## config.mk

```make
export PLATFORM = asap7
export DESIGN_NAME = uart_mmio
export DESIGN_NICKNAME = d
export VERILOG_FILES = /design/src/rtl/uart_mmio.sv
export SDC_FILE = /design/constraint.sdc
export NUM_CORES = 1
export LEC_CHECK = 0
export BUFFER_PORTS_ARGS = -buffer_cell BUFx4_ASAP7_75t_R
export CAP_MARGIN = 10
export CORE_MARGIN = 1.5
export CORE_UTILIZATION = 38
export CORNER = BC
export CTS_CLUSTER_DIAMETER = 20
export CTS_CLUSTER_SIZE = 10
export DETAILED_ROUTE_END_ITERATION = 8
export RECOVER_POWER = 25
export SYNTH_ARGS = -nofsm -noshare
export SYNTH_HDL_FRONTEND = slang
export SYNTH_SLANG_ARGS = --single-unit
```

## constraint.sdc

```tcl
# times in ps, capacitances in fF
create_clock -name clk -period 360 [get_ports clk]
set_input_delay 72 -clock clk [delete_from_list [all_inputs] [get_ports clk]]
set_output_delay 72 -clock clk [all_outputs]
set_load 5 [all_outputs]
```

## src/rtl/uart_mmio.sv

```systemverilog
// Small generic FIFO used for the UART receive queue.
// Latency: push visible at head/count the cycle after the push edge.
// Backpressure: push_rdy drops when full unless a pop happens in the same cycle.
module uart_mmio_fifo #(
    parameter int W     = 8,
    parameter int DEPTH = 4
) (
    input  logic                       clk,
    input  logic                       rst_n,
    input  logic                       push_vld,
    input  logic [W-1:0]               push_dat,
    output logic                       push_rdy,
    input  logic                       pop_vld,
    output logic [W-1:0]               head_dat,
    output logic                       empty,
    output logic [$clog2(DEPTH+1)-1:0] count
);
    localparam int AW = (DEPTH > 1) ? $clog2(DEPTH) : 1;
    localparam int CW = $clog2(DEPTH + 1);
    localparam logic [AW-1:0] PTR_LAST = AW'(DEPTH - 1);
    localparam logic [CW-1:0] CNT_FULL = CW'(DEPTH);

    logic [W-1:0]  mem [DEPTH];
    logic [AW-1:0] wr_ptr;
    logic [AW-1:0] rd_ptr;
    logic          do_push;
    logic          do_pop;

    assign empty    = (count == '0);
    // A full FIFO is never empty, so a requested pop always frees a slot.
    assign push_rdy = (count != CNT_FULL) || pop_vld;
    assign do_pop   = pop_vld && !empty;
    assign do_push  = push_vld && push_rdy;
    assign head_dat = mem[rd_ptr];

    always_ff @(posedge clk) begin
        if (do_push) begin
            mem[wr_ptr] <= push_dat;
        end
    end

    always_ff @(posedge clk or negedge rst_n) begin
        if (!rst_n) begin
            wr_ptr <= '0;
            rd_ptr <= '0;
            count  <= '0;
        end else begin
            if (do_push) begin
                wr_ptr <= (wr_ptr == PTR_LAST) ? '0 : wr_ptr + 1'b1;
            end
            if (do_pop) begin
                rd_ptr <= (rd_ptr == PTR_LAST) ? '0 : rd_ptr + 1'b1;
            end
            case ({do_push, do_pop})
                2'b10:   count <= count + 1'b1;
                2'b01:   count <= count - 1'b1;
                default: count <= count;
            endcase
        end
    end
endmodule

// Memory-mapped 8N1 UART: TXD/RXD/CON registers on the MEM-stage data bus.
// Latency: rdata/hit combinational; TX line low the cycle after an accepted store.
// Backpressure: stores to TXD while busy are dropped (tx_overrun); RX drops on full FIFO (rx_overflow).
module uart_mmio #(
    parameter int CLKS_PER_BIT = 434,
    parameter int RX_DEPTH     = 4
) (
    input  logic        clk,
    input  logic        rst_n,
    input  logic [31:0] addr,
    input  logic [31:0] wdata,
    input  logic        mem_read,
    input  logic        mem_write,
    output logic [31:0] rdata,
    output logic        hit,
    input  logic        uart_rx,
    output logic        uart_tx,
    output logic        irq
);
    localparam logic [31:0] ADDR_TXD = 32'h4000_0018;
    localparam logic [31:0] ADDR_RXD = 32'h4000_001C;
    localparam logic [31:0] ADDR_CON = 32'h4000_0020;

    localparam int CNT_W = $clog2(CLKS_PER_BIT);
    localparam logic [CNT_W-1:0] BIT_LAST  = CNT_W'(CLKS_PER_BIT - 1);
    localparam logic [CNT_W-1:0] HALF_LAST = CNT_W'(CLKS_PER_BIT / 2 - 1);
    localparam int FC_W = $clog2(RX_DEPTH + 1);

    localparam logic [1:0] ST_IDLE  = 2'd0;
    localparam logic [1:0] ST_START = 2'd1;
    localparam logic [1:0] ST_DATA  = 2'd2;
    localparam logic [1:0] ST_STOP  = 2'd3;

    logic sel_txd, sel_rxd, sel_con;
    logic txd_wr, con_wr, rxd_rd;

    logic [1:0]       tx_state;
    logic [CNT_W-1:0] tx_cnt;
    logic [2:0]       tx_bit;
    logic [7:0]       tx_shift;
    logic [7:0]       tx_byte;
    logic             tx_busy;
    logic             tx_done_set;
    logic             tx_overrun_set;

    logic             rx_meta, rxs;
    logic [1:0]       rx_state;
    logic [CNT_W-1:0] rx_cnt;
    logic [2:0]       rx_bit;
    logic [7:0]       rx_shift;
    logic             rx_stop_done;
    logic             rx_push_vld;
    logic             rx_push_rdy;
    logic             rx_overflow_set;
    logic             frame_err_set;

    logic [7:0]       rx_head;
    logic             rx_empty;
    logic             rx_nonempty;
    logic [FC_W-1:0]  rx_count;
    logic [3:0]       rx_count4;

    logic tx_irq_en, rx_irq_en;
    logic tx_done, rx_overflow, tx_overrun, frame_err;

    logic unused_wdata;
    assign unused_wdata = ^wdata[31:8];

    assign sel_txd = (addr == ADDR_TXD);
    assign sel_rxd = (addr == ADDR_RXD);
    assign sel_con = (addr == ADDR_CON);
    assign hit     = sel_txd | sel_rxd | sel_con;
    assign txd_wr  = mem_write & sel_txd;
    assign con_wr  = mem_write & sel_con;
    assign rxd_rd  = mem_read & sel_rxd;

    assign tx_busy        = (tx_state != ST_IDLE);
    assign tx_done_set    = (tx_state == ST_STOP) && (tx_cnt == BIT_LAST);
    assign tx_overrun_set = txd_wr && tx_busy;

    // uart_tx is loaded with the level of the bit being entered, so it stays registered.
    always_ff @(posedge clk or negedge rst_n) begin
        if (!rst_n) begin
            tx_state <= ST_IDLE;
            tx_cnt   <= '0;
            tx_bit   <= '0;
            tx_shift <= '0;
            tx_byte  <= '0;
            uart_tx  <= 1'b1;
        end else begin
            case (tx_state)
                ST_IDLE: begin
                    if (txd_wr) begin
                        tx_byte  <= wdata[7:0];
                        tx_shift <= wdata[7:0];
                        tx_cnt   <= '0;
                        uart_tx  <= 1'b0;
                        tx_state <= ST_START;
                    end
                end
                ST_START: begin
                    if (tx_cnt == BIT_LAST) begin
                        tx_cnt   <= '0;
                        tx_bit   <= '0;
                        uart_tx  <= tx_shift[0];
                        tx_shift <= tx_shift >> 1;
                        tx_state <= ST_DATA;
                    end else begin
                        tx_cnt <= tx_cnt + 1'b1;
                    end
                end
                ST_DATA: begin
                    if (tx_cnt == BIT_LAST) begin
                        tx_cnt <= '0;
                        if (tx_bit == 3'd7) begin
                            uart_tx  <= 1'b1;
                            tx_state <= ST_STOP;
                        end else begin
                            tx_bit   <= tx_bit + 1'b1;
                            uart_tx  <= tx_shift[0];
                            tx_shift <= tx_shift >> 1;
                        end
                    end else begin
                        tx_cnt <= tx_cnt + 1'b1;
                    end
                end
                default: begin
                    if (tx_cnt == BIT_LAST) begin
                        tx_cnt   <= '0;
                        tx_state <= ST_IDLE;
                    end else begin
                        tx_cnt <= tx_cnt + 1'b1;
                    end
                end
            endcase
        end
    end

    assign rx_stop_done    = (rx_state == ST_STOP) && (rx_cnt == BIT_LAST);
    assign rx_push_vld     = rx_stop_done && rxs;
    assign frame_err_set   = rx_stop_done && !rxs;
    assign rx_overflow_set = rx_push_vld && !rx_push_rdy;

    // Start is re-checked half a bit in, so later samples land mid-bit.
    always_ff @(posedge clk or negedge rst_n) begin
        if (!rst_n) begin
            rx_meta  <= 1'b1;
            rxs      <= 1'b1;
            rx_state <= ST_IDLE;
            rx_cnt   <= '0;
            rx_bit   <= '0;
            rx_shift <= '0;
        end else begin
            rx_meta <= uart_rx;
            rxs     <= rx_meta;
            case (rx_state)
                ST_IDLE: begin
                    if (!rxs) begin
                        rx_cnt   <= '0;
                        rx_state <= ST_START;
                    end
                end
                ST_START: begin
                    if (rx_cnt == HALF_LAST) begin
                        rx_cnt   <= '0;
                        rx_bit   <= '0;
                        rx_state <= rxs ? ST_IDLE : ST_DATA;
                    end else begin
                        rx_cnt <= rx_cnt + 1'b1;
                    end
                end
                ST_DATA: begin
                    if (rx_cnt == BIT_LAST) begin
                        rx_cnt   <= '0;
                        rx_shift <= {rxs, rx_shift[7:1]};
                        if (rx_bit == 3'd7) begin
                            rx_state <= ST_STOP;
                        end else begin
                            rx_bit <= rx_bit + 1'b1;
                        end
                    end else begin
                        rx_cnt <= rx_cnt + 1'b1;
                    end
                end
                default: begin
                    if (rx_cnt == BIT_LAST) begin
                        rx_cnt   <= '0;
                        rx_state <= ST_IDLE;
                    end else begin
                        rx_cnt <= rx_cnt + 1'b1;
                    end
                end
            endcase
        end
    end

    uart_mmio_fifo #(
        .W     (8),
        .DEPTH (RX_DEPTH)
    ) u_rx_fifo (
        .clk      (clk),
        .rst_n    (rst_n),
        .push_vld (rx_push_vld),
        .push_dat (rx_shift),
        .push_rdy (rx_push_rdy),
        .pop_vld  (rxd_rd),
        .head_dat (rx_head),
        .empty    (rx_empty),
        .count    (rx_count)
    );

    assign rx_nonempty = !rx_empty;
    assign rx_count4   = 4'(rx_count);

    // Sticky flags: a set in the same cycle as a write-1-to-clear wins.
    always_ff @(posedge clk or negedge rst_n) begin
        if (!rst_n) begin
            tx_irq_en   <= 1'b0;
            rx_irq_en   <= 1'b0;
            tx_done     <= 1'b0;
            rx_overflow <= 1'b0;
            tx_overrun  <= 1'b0;
            frame_err   <= 1'b0;
            irq         <= 1'b0;
        end else begin
            if (con_wr) begin
                tx_irq_en <= wdata[0];
                rx_irq_en <= wdata[1];
            end
            tx_done     <= (tx_done     & ~(con_wr & wdata[2])) | tx_done_set;
            rx_overflow <= (rx_overflow & ~(con_wr & wdata[5])) | rx_overflow_set;
            tx_overrun  <= (tx_overrun  & ~(con_wr & wdata[6])) | tx_overrun_set;
            frame_err   <= (frame_err   & ~(con_wr & wdata[7])) | frame_err_set;
            irq         <= (tx_irq_en & tx_done) | (rx_irq_en & rx_nonempty);
        end
    end

    always_comb begin
        rdata = '0;
        if (sel_txd) begin
            rdata = {24'b0, tx_byte};
        end else if (sel_rxd) begin
            rdata = rx_empty ? 32'h0 : {23'b0, 1'b1, rx_head};
        end else if (sel_con) begin
            rdata = {20'b0, rx_count4, frame_err, tx_overrun, rx_overflow,
                     tx_busy, rx_nonempty, tx_done, rx_irq_en, tx_irq_en};
        end
    end
endmodule

```

Word level (Yosys, flattened, before mapping)
Memory sizes are Yosys's and may differ from the RTL's.
Cells that the tools add are included.
Cells by class
  add/subtract/negate cells: 8
  $mul: 0
  divide/modulo/power cells: 0
  order comparisons: 0
  eq/ne operators: 29
  shift-type cells: 0
  mux-type cells: 47
  bitwise logic cells: 24
  reductions and logical operators: 30
Operators with widths (count)
  32-bit by 31-bit == test with 1-bit output (second input constant): 3
  9-bit two-way mux: 7
  11-bit two-way mux: 3
  8-bit two-way mux: 4
  2-bit two-way mux: 13
  8-bit case mux with 3 select lines: 1
  2-bit inequality test (second input constant): 10
  9-bit by 1-bit adder with 9-bit output (second input constant): 2
  9-bit == test (second input constant): 2
  3-bit two-way mux: 6
  3-bit case mux with 2 select lines: 3
  9-bit case mux with 2 select lines: 1
  5-bit AND reduction: 3
  2-bit == test (second input constant): 7
  1-bit AND: 13
  2-bit case mux with 3 select lines: 2
  4-bit AND reduction: 3
  2-bit nonzero test: 5
  3-bit by 1-bit adder with 3-bit output (second input constant): 3
  9-bit by 8-bit == test with 1-bit output (second input constant): 1
  1-bit logical AND: 8
  1-bit bitwise OR: 7
  2-bit by 1-bit == test with 1-bit output (second input constant): 3
  3-bit == test (second input constant): 2
  12 further kinds: 26
Storage, ports and cells
  register bits: 69
  bits in latches: 0
  memory bits (writable): 32
  bits in read-only memories: 0
  input bits: 69
  output and inout port bits: 35
  word-level logic and storage cells: 161
  memories: 1
Memories
  u_rx_fifo.mem: depth 4, bits a word 8, rd ports 1, clocked after memory_dff 0, wr ports 1, line 23  | logic [W-1:0] mem [DEPTH];

Depth between registers and ports, before layout
Gate-level depths: netlist of run 1.
  word-level depth: 6
  gate-level depth with buffers: 8
  gate-level depth less buffers: 6

Modules after synthesis
Synthesis of run 1 repeated with hierarchy kept, for this count alone.
Second synthesis, totals
  cells, all modules: 613
  area total of the unflattened synthesis: 83.091 um^2
By module, submodules not included
  uart_mmio: instances 1, cells an instance 400, area each 55.083 um^2, seq. area each 23.503 um^2
  uart_mmio_fifo: instances 1, cells an instance 213, area each 28.008 um^2, seq. area each 11.985 um^2

Least setup slack after synthesis of run 1
OpenSTA, ideal clock, no wires.
  path type: input port to output port
  start point: input port addr[26]
  end point: output port rdata[0]
  data arrival time: 243.3 ps
  data required time: 288.0 ps
  setup slack: 44.7 ps
  cell stages on the path: 6
  buffers on the path: 1
  path through: OR4x1 OR5x1 OR4x1 NOR2x1 BUFx2 AO222x2
Between the ends
  longest elaborated chain between the ends: 4
  elaborated cells between the ends (all ways): 6
  those cells by class: eq/ne: 3; mux: 3
Ends and longest elaborated chain
  from (decl): line 72  | input logic [31:0] addr,
  32-bit by 31-bit == test with 1-bit output: line 133  | assign sel_con = (addr == ADDR_CON);
  11-bit two-way mux: line 306  | end else if (sel_con) begin
  11-bit two-way mux: line 304  | end else if (sel_rxd) begin
  11-bit two-way mux *: line 302  | if (sel_txd) begin
  to (decl): line 76  | output logic [31:0] rdata,
Mark *: on every way between the ends. The rest lies on a longest branch, timed or not.

Worst setup path in the final report of run 1
  start point: input port addr[26]
  end point: output port rdata[6]
Same word-level chain as after synthesis.

==> impl_metrics.json, run 1 <==
{
  "root_buffer": "BUFx4",
  "ys_types": 40,
  "r2r_cells": 5,
  "finalHoldViolCount": 0,
  "ir_worst_vdd_uv": 2350,
  "numCtsBuffers": 9,
  "track_usage": 0.0635,
  "worst_slew_pin_slew_ps": 205,
  "fp.dieH_um": 17.7,
  "fin_crit_sh": 0.979,
  "drive_gt1_frac": 0.296,
  "cap_violations": 0,
  "area_delta_synth_final_pct": 12.6,
  "setup_viol": 0,
  "portBuffers": 58,
  "routed_via_density": 6.83,
  "cp-start-kind": "primary input",
  "ant_nets": 0,
  "finalCriticalPeriod_ps": 353,
  "max_freq_ghz": 2.84,
  "cts_tree": "built",
  "grt_pass1_wl_mm": 2.66,
  "row_count": 54,
  "die_w_um": 17.7,
  "drt_iter0_drc": 173,
  "place_hpwl_mm": 1.25,
  "synth-compound-area-share": 0.231,
  "wl_per_cell_um": 1.98,
  "dr.pass1.iters": 3,
  "ys.warnings.count": 1,
  "synth_xor_area_frac": 0.0196,
  "run_status": "finished clean",
  "holdCritPathClass": "in2reg",
  "io-pin-count": 104,
  "crit_type": "in2out",
  "gp_congestion": 0.559,
  "syn_area_per_cell_um2": 0.136,
  "ctsLongestPathBuffers": 2,
  "diodes": 0,
  "synth_adder_area_share": 0,
  "grt_pass1_vias": 5204,
  "syn_area_um2": 82.5,
  "required_ps": 288,
  "hold-path-cell-count": 1,
  "cp_max_fo": 10,
  "start_util": 0.385,
  "total_power_mw": 0.607,
  "core_area_um2": 214,
  "synth_comb_area_leader": "compound AO/OA/AOI/OAI gates",
  "drc_errors": 0,
  "dieArea_um2": 314,
  "multiInputGateArea_um2": 39.1,
  "rsz0062_at_grt": "false",
  "fin_setup_tns_ps": 0,
  "synthTopCellsByArea": "DFFASRHQNx1 (32%), DFFHQNx1 (11%), AOI21x1 (7.1%)",
  "post-place-ws_ps": 10.4,
  "worstPathArrival_ps": 281,
  "synth-simple-area-share": 0.224,
  "yosysTopAreaCellShare": 0.317,
  "layout.nets": 784,
  "skew_ps": 3.90,
  "cts_setup_buffers": 0,
  "synth_top_cell_by_area": "DFFASRHQNx1",
  "grt.overflow.total": 0,
  "timing.slew.headroom": 0.358,
  "worst_slack_ps": 7.42,
  "fillers": 1042,
  "yosysSeqAreaShare": 0.430,
  "async_flop_share": 0.683,
  "slew_viol_final": 0,
  "syn_inst": 608,
  "cts_hold_buffers": 0,
  "clkSinkCount": 101,
  "cts_resized": 0,
  "grt_max_degree": 53,
  "clkLatencyLatePin_ps": 50,
  "p_per_area_nw_per_um2": 6540,
  "htreeDepth": 3,
  "p_leak_nw": 55.2,
  "endpoint_kind": "output pin",
  "wl_mm": 1.64,
  "ys_ff_latch": 101,
  "synth_flop_cell": "DFFASRHQNx1",
  "clk_pin_slew_ps": 23,
  "num_vias": 5652,
  "seq_area_um2": 35.5
}
-- per-stage QoR --
stage / util / hold WS [ps] / cells / cell area, um2
after global placement: 0.427 / 31.5 / 812 / 91.3
final: 0.434 / 22.7 / 828 / 92.9
after global routing: 0.434 / 19.0 / 828 / 92.9
after floorplan: - / 30.8 / 696 / 86.3
after detailed placement: 0.427 / 31.1 / 812 / 91.3
after CTS: 0.434 / 20.6 / 828 / 92.9
-- layout make-up --
type                    count  area share
multi-input cells         374       0.421
well taps                 108      0.0339
clock inverters             5     0.00487
tie cells                  90      0.0424
clock buffers              11      0.0121
flip-flops and latches    101       0.382
inverters                  77      0.0363
repair buffers             62      0.0672
-- placed cells by master (no fill, tap or decap), types with 16 or more instances in the layout --
cell,n
TIELOx1,21
AND3x1,18
NOR2x1,18
AND2x2,58
OA211x2,16
TIEHIx1,69
AO21x1,36
NAND2x1,36
OR3x1,27
DFFASRHQNx1,69
INVx1,77
AOI21x1,50
BUFx4,66
DFFHQNx1,32
OA21x2,26
-- layer usage --
metal / routed length (um) / track usage
M2: 701 / 0.155
M3: 767 / 0.119
M4: 137 / 0.0226
M5: 30 / 0.0138
M6: 0 / 0
M7: 0 / 0
-- cell families (layout without fill, tap and decap cells) --
kind of cell / count (synthesis) / count (layout)
buffers and inverters: 131 / 155
AO/OA/AOI/OAI: 163 / 163
XOR/XNOR: 10 / 10
flip-flops: 101 / 101
AND/OR/NAND/NOR: 201 / 201
other: 2 / 90
-- sequential cells by signal, summed over array words and instances (netlist names), 2 cells and up --
name and cells:
rx_cnt 9, tx_state 2, rx_shift 8, tx_shift 8
u_rx_fifo.wr_ptr 2, u_rx_fifo.rd_ptr 2, tx_bit 3, tx_byte 8
u_rx_fifo.count 3, u_rx_fifo.mem 32, rx_bit 3, rx_state 2
tx_cnt 9
-- report_power, final --
| group | leakage [nW] | internal, mW | switching (mW) |
|---|---|---|---|
| logic | 42.2 | 0.0161 | 0.0282 |
| registers | 11.8 | 0.331 | 0.000374 |
| clock network | 1.18 | 0.0818 | 0.150 |
-- worst paths after layout --
kind                            slack (ps)         from          end
max in group asynchronous              225        rst_n      rx_meta
worst min-delay path                    23      uart_rx      rx_meta
worst min register to register          31      rx_meta          rxs
min in group asynchronous               48        rst_n  rx_shift[0]
worst max register to register         102  tx_state[1]  tx_shift[0]
worst max-delay path                     7     addr[26]     rdata[6]
-- worst max-delay path, stage by stage --
cell     delay, ps
BUFx4           16
OR4x1           26
OR5x1           45
OR4x1           38
NOR2x1          30
AO222x2         29
BUFx4           21
-- cell usage after synthesis, types with 4 or more instances --
library cell  number
OA21x2            26
OR5x1              7
NAND2x1           36
OAI21x1            8
AND4x1             9
BUFx2             45
OR3x1             27
AND3x1            18
AND2x2            58
OA211x2           16
AO21x1            36
AOI21x1           50
OR2x2             10
BUFx3              5
XNOR2x2            9
NOR3x1             4
AO222x2            8
INVx1             77
NOR2x1            18
DFFASRHQNx1       69
OR4x1             11
DFFHQNx1          32
No activity file was read; power rests on OpenSTA's default activity.
==> run 2: changes to the inputs <==
--- a/config.mk
+++ b/config.mk
@@ -6,10 +6,10 @@
 export NUM_CORES = 1
 export LEC_CHECK = 0
 export BUFFER_PORTS_ARGS = -buffer_cell BUFx4_ASAP7_75t_R
-export CAP_MARGIN = 10
 export CORE_MARGIN = 1.5
 export CORE_UTILIZATION = 38
 export CORNER = BC
+export CTS_BUF_LIST = BUFx2_ASAP7_75t_R BUFx4_ASAP7_75t_R BUFx8_ASAP7_75t_R
 export CTS_CLUSTER_DIAMETER = 20
 export CTS_CLUSTER_SIZE = 10
 export DETAILED_ROUTE_END_ITERATION = 8
==> impl_metrics.json, run 2 (synthesis results as in run 1) <==
{
  "run_status": "finished clean",
  "final_cell_mix": "INVx1 (78), DFFASRHQNx1 (69), TIEHIx1 (69)",
  "endpoint_kind": "output pin",
  "grt_pass1_wl_mm": 2.66,
  "post-place-ws_ps": 10.4,
  "drt_iter0_drc": 150,
  "fp.dieH_um": 17.7,
  "finalCriticalPeriod_ps": 354,
  "routed_via_density": 6.81,
  "max_freq_ghz": 2.83,
  "portBuffers": 58,
  "rsz0062_at_grt": "false",
  "fin_crit_sh": 0.982,
  "total_power_mw": 0.608,
  "row_count": 54,
  "clkSinkCount": 101,
  "wl_m4_um": 139,
  "drc_errors": 0,
  "grt_pass1_vias": 5203,
  "skew_ps": 3.69,
  "num_vias": 5639,
  "fin_setup_tns_ps": 0,
  "clk_pin_slew_ps": 23,
  "setup_viol": 0,
  "timing.slew.headroom": 0.356,
  "whs_ps": 23.2,
  "start_util": 0.385,
  "worstPathArrival_ps": 282,
  "required_ps": 288,
  "die_w_um": 17.7,
  "cts_setup_buffers": 0,
  "htreeDepth": 3,
  "gp_congestion": 0.559,
  "diodes": 0,
  "area_delta_synth_final_pct": 12.6,
  "finalHoldViolCount": 0,
  "final_common_cell": "INVx1",
  "layout.nets": 784,
  "grt_max_degree": 53,
  "cap_violations": 0,
  "cts_resized": 0,
  "numCtsBuffers": 9,
  "cp-start-kind": "primary input",
  "ctsLongestPathBuffers": 2,
  "multiInputGateArea_um2": 39.1,
  "regMostFlops": "u_rx_fifo.mem",
  "crit_type": "in2out",
  "dieArea_um2": 314,
  "fillers": 1047,
  "p_per_area_nw_per_um2": 6550,
  "post-route-util": 0.434,
  "root_buffer": "BUFx4",
  "wl_m2_um": 702,
  "ir_worst_vdd_uv": 2310,
  "drive_gt1_frac": 0.294,
  "worst_slew_pin_slew_ps": 206,
  "dr.pass1.iters": 3,
  "cts_tree": "built",
  "slew_viol_final": 0,
  "core_area_um2": 214,
  "ant_nets": 0,
  "p_leak_nw": 55.2,
  "largest_reg_flops": 32,
  "grt.overflow.total": 0,
  "track_usage": 0.0634,
  "worst_slack_ps": 6.42,
  "wl_mm": 1.64,
  "routed-wl-m3_um": 766,
  "clkLatencyLatePin_ps": 50,
  "holdCritPathClass": "in2reg",
  "top_regs": "u_rx_fifo.mem (32), rx_cnt (9), tx_cnt (9)",
  "place_hpwl_mm": 1.25,
  "wl_per_cell_um": 1.98,
  "cp_max_fo": 10,
  "io-pin-count": 104,
  "seq_area_um2": 35.5,
  "cts_hold_buffers": 0
}
-- run 2: area by class of cell --
| class | count | share of cell area |
|---|---|---|
| Tap cell | 108 | 0.0339 |
| Clock buffer | 10 | 0.0118 |
| Sequential cell | 101 | 0.382 |
| Multi-Input combinational cell | 374 | 0.421 |
| Tie cell | 90 | 0.0424 |
| Clock inverter | 6 | 0.00534 |
| Inverter | 77 | 0.0363 |
| Timing Repair Buffer | 62 | 0.0672 |
-- run 2: critical path, cell delays in order --
cell and delay, ps:
BUFx4 16, OR4x1 26, OR5x1 46, OR4x1 38, NOR2x1 30, AO222x2 29
BUFx4 21
-- run 2: stage by stage --
step / instance area, um2 / instances
floorplan: 86.3 / 696
global placement: 91.3 / 812
detailed placement: 91.3 / 812
CTS: 92.9 / 828
global route: 92.9 / 828
finish: 92.9 / 828
-- run 2: worst paths after layout --
path	from	end	slack (ps)	cells after the start
min reg2reg	rx_meta	rxs	31	1
max reg2reg	tx_state[1]	tx_shift[0]	102	5
max	addr[26]	rdata[6]	6	7
min in group asynchronous	rst_n	rx_shift[3]	48	1
max in group asynchronous	rst_n	rx_meta	224	1
min	uart_rx	rx_meta	23	1
-- run 2: routing by layer --
metal / vias to the layer above / global-route usage / share of wire
M7: - / 0 / 0
M6: 0 / 0 / 0
M5: 0 / 0.0134 / 0.018
M4: 37 / 0.0226 / 0.085
M3: 277 / 0.119 / 0.47
M2: 3167 / 0.155 / 0.43
M1: 2158 / - / -
-- run 2: power breakdown --
| part | switching (mW) | total [mW] | leakage, nW | internal (mW) |
|---|---|---|---|---|
| combinational | 0.0283 | 0.0444 | 42.2 | 0.0161 |
| clock | 0.150 | 0.233 | 1.20 | 0.0831 |
| sequential | 0.000383 | 0.331 | 11.8 | 0.331 |
==> run 3: changes to the inputs <==
--- a/config.mk
+++ b/config.mk
@@ -16,4 +16,6 @@
 export RECOVER_POWER = 25
 export SYNTH_ARGS = -nofsm -noshare
 export SYNTH_HDL_FRONTEND = slang
+export SYNTH_HIERARCHICAL = 1
+export SYNTH_MINIMUM_KEEP_SIZE = 0
 export SYNTH_SLANG_ARGS = --single-unit
==> impl_metrics.json, run 3 <==
{
  "run_status": "finished clean",
  "root_buffer": "BUFx4",
  "ys_ff_latch": 101,
  "ir_worst_vdd_uv": 2080,
  "endpoint_kind": "output pin",
  "die_w_um": 17.8,
  "yosysSeqAreaShare": 0.427,
  "yosysTopAreaCellShare": 0.315,
  "grt_pass1_wl_mm": 2.79,
  "numCtsBuffers": 9,
  "syn_inst": 613,
  "clk_pin_slew_ps": 23,
  "top_regs": "u_rx_fifo/mem (32), rx_cnt (9), tx_cnt (9)",
  "ant_nets": 0,
  "async_flop_share": 0.683,
  "fin_crit_sh": 0.949,
  "cp-start-kind": "primary input",
  "layout.nets": 802,
  "gp_congestion": 0.554,
  "wl_per_cell_um": 2.05,
  "syn_area_per_cell_um2": 0.136,
  "track_usage": 0.0661,
  "max_freq_ghz": 2.93,
  "htreeDepth": 3,
  "worst_slew_pin_slew_ps": 198,
  "setup_viol": 0,
  "finalHoldViolCount": 0,
  "regMostFlops": "u_rx_fifo/mem",
  "cts_setup_buffers": 0,
  "worst_slack_ps": 18.3,
  "clkLatencyLatePin_ps": 51,
  "routed_via_density": 6.90,
  "grt_max_degree": 53,
  "drive_gt1_frac": 0.314,
  "synth_most_common_cell": "INVx1",
  "wl_mm": 1.74,
  "grt.overflow.total": 0,
  "io-pin-count": 104,
  "cts_tree": "built",
  "grt_pass1_vias": 5451,
  "start_util": 0.387,
  "fp.dieH_um": 17.8,
  "drt_iter0_drc": 121,
  "required_ps": 288,
  "p_per_area_nw_per_um2": 6190,
  "stdcell_count": 846,
  "area_delta_synth_final_pct": 14.1,
  "worstPathArrival_ps": 270,
  "cts_hold_buffers": 0,
  "crit_type": "in2out",
  "dieArea_um2": 316,
  "synthTopCellsByCount": "INVx1 (84), OA21x2 (73), DFFASRHQNx1 (69)",
  "num_vias": 5839,
  "dp_cells": 830,
  "routed-wl-m3_um": 867,
  "place_hpwl_mm": 1.29,
  "post-place-ws_ps": 15.7,
  "drc_errors": 0,
  "final_cell_mix": "INVx1 (85), OA21x2 (73), DFFASRHQNx1 (69), TIEHIx1 (69), NAND2x1 (68)",
  "dr.pass1.iters": 4,
  "syn_area_um2": 83.1,
  "slew_viol_final": 0,
  "wl_m2_um": 719,
  "ys_types": 41,
  "holdCritPathClass": "in2reg",
  "diodes": 0,
  "whs_ps": 23.2,
  "synth_flop_cell": "DFFASRHQNx1",
  "design_area_um2": 94.8,
  "synthTopCellsByArea": "DFFASRHQNx1 (31%), DFFHQNx1 (11%), OA21x2 (9.0%)",
  "dpl-instance-area_um2": 93.3,
  "wl_m4_um": 109,
  "finalCriticalPeriod_ps": 342,
  "synth_top_cell_by_area": "DFFASRHQNx1",
  "clkSinkCount": 101,
  "fin_setup_tns_ps": 0,
  "total_power_mw": 0.586,
  "rsz0062_at_grt": "false",
  "post-route-util": 0.441,
  "final_common_cell": "INVx1",
  "skew_ps": 4.29,
  "timing.slew.headroom": 0.383,
  "ys.warnings.count": 33,
  "p_leak_nw": 56.3,
  "largest_reg_flops": 32,
  "portBuffers": 58,
  "cap_violations": 0,
  "cp_max_fo": 8,
  "ctsLongestPathBuffers": 2,
  "cts_resized": 0,
  "core_area_um2": 215,
  "row_count": 54
}
run 3: cell count changes in the layout (fill, tap and decap cells not counted), moves of 8 or more:
cell / previous run / this run
OA21x2: 26 / 73
AND2x2: 58 / 13
AOI21x1: 50 / 11
NAND2x1: 36 / 68
AO21x1: 36 / 20
NOR2x1: 18 / 4
OR4x1: 11 / 20
AO21x2: 1 / 9
run 3: final timing paths:
check / startpoint / to / slack, ps / cells past startpoint
min: uart_rx / rx_meta / 23 / 1
min in group asynchronous: rst_n / tx_cnt[3] / 51 / 1
max: addr[26] / rdata[7] / 18 / 7
min reg2reg: rx_meta / rxs / 32 / 1
max reg2reg: rx_cnt[0] / u_rx_fifo/count[0] / 41 / 9
max in group asynchronous: rst_n / rx_irq_en / 215 / 2
run 3: per-layer routing:
metal	global-route usage	part of all wire
M7	0	0
M6	0	0
M2	0.153	0.41
M5	0.0128	0.022
M4	0.0190	0.063
M3	0.136	0.50
run 3: worst max-delay path, stage by stage:
cell     delay [ps]
BUFx4            16
OR4x1            25
OR5x2            40
OR4x1            35
NOR3x1           28
AO222x2          29
BUFx4            21
run 3: cells by family after synthesis:
| family | count (synthesis) | synth area share |
|---|---|---|
| flops | 101 | 0.427 |
| buf+inv | 132 | 0.0905 |
| compound gates | 175 | 0.243 |
| xor+xnor | 10 | 0.0193 |
| simple gates | 192 | 0.219 |
| other cells | 3 | 0.00158 |
run 3: report_power, final:
| part | switching, mW | internal, mW |
|---|---|---|
| registers | 0.000486 | 0.317 |
| logic | 0.0290 | 0.0163 |
| clock network | 0.139 | 0.0848 |
run 3: final cells by class:
type / count / area, um2
clock buffer: 12 / 1.24
clock inverter: 4 / 0.277
fill: 1071 / 120
inverter: 84 / 3.67
multi-input combinational: 377 / 39.9
sequential: 101 / 35.5
tap: 108 / 3.15
tie: 90 / 3.94
timing repair buffer: 70 / 7.06
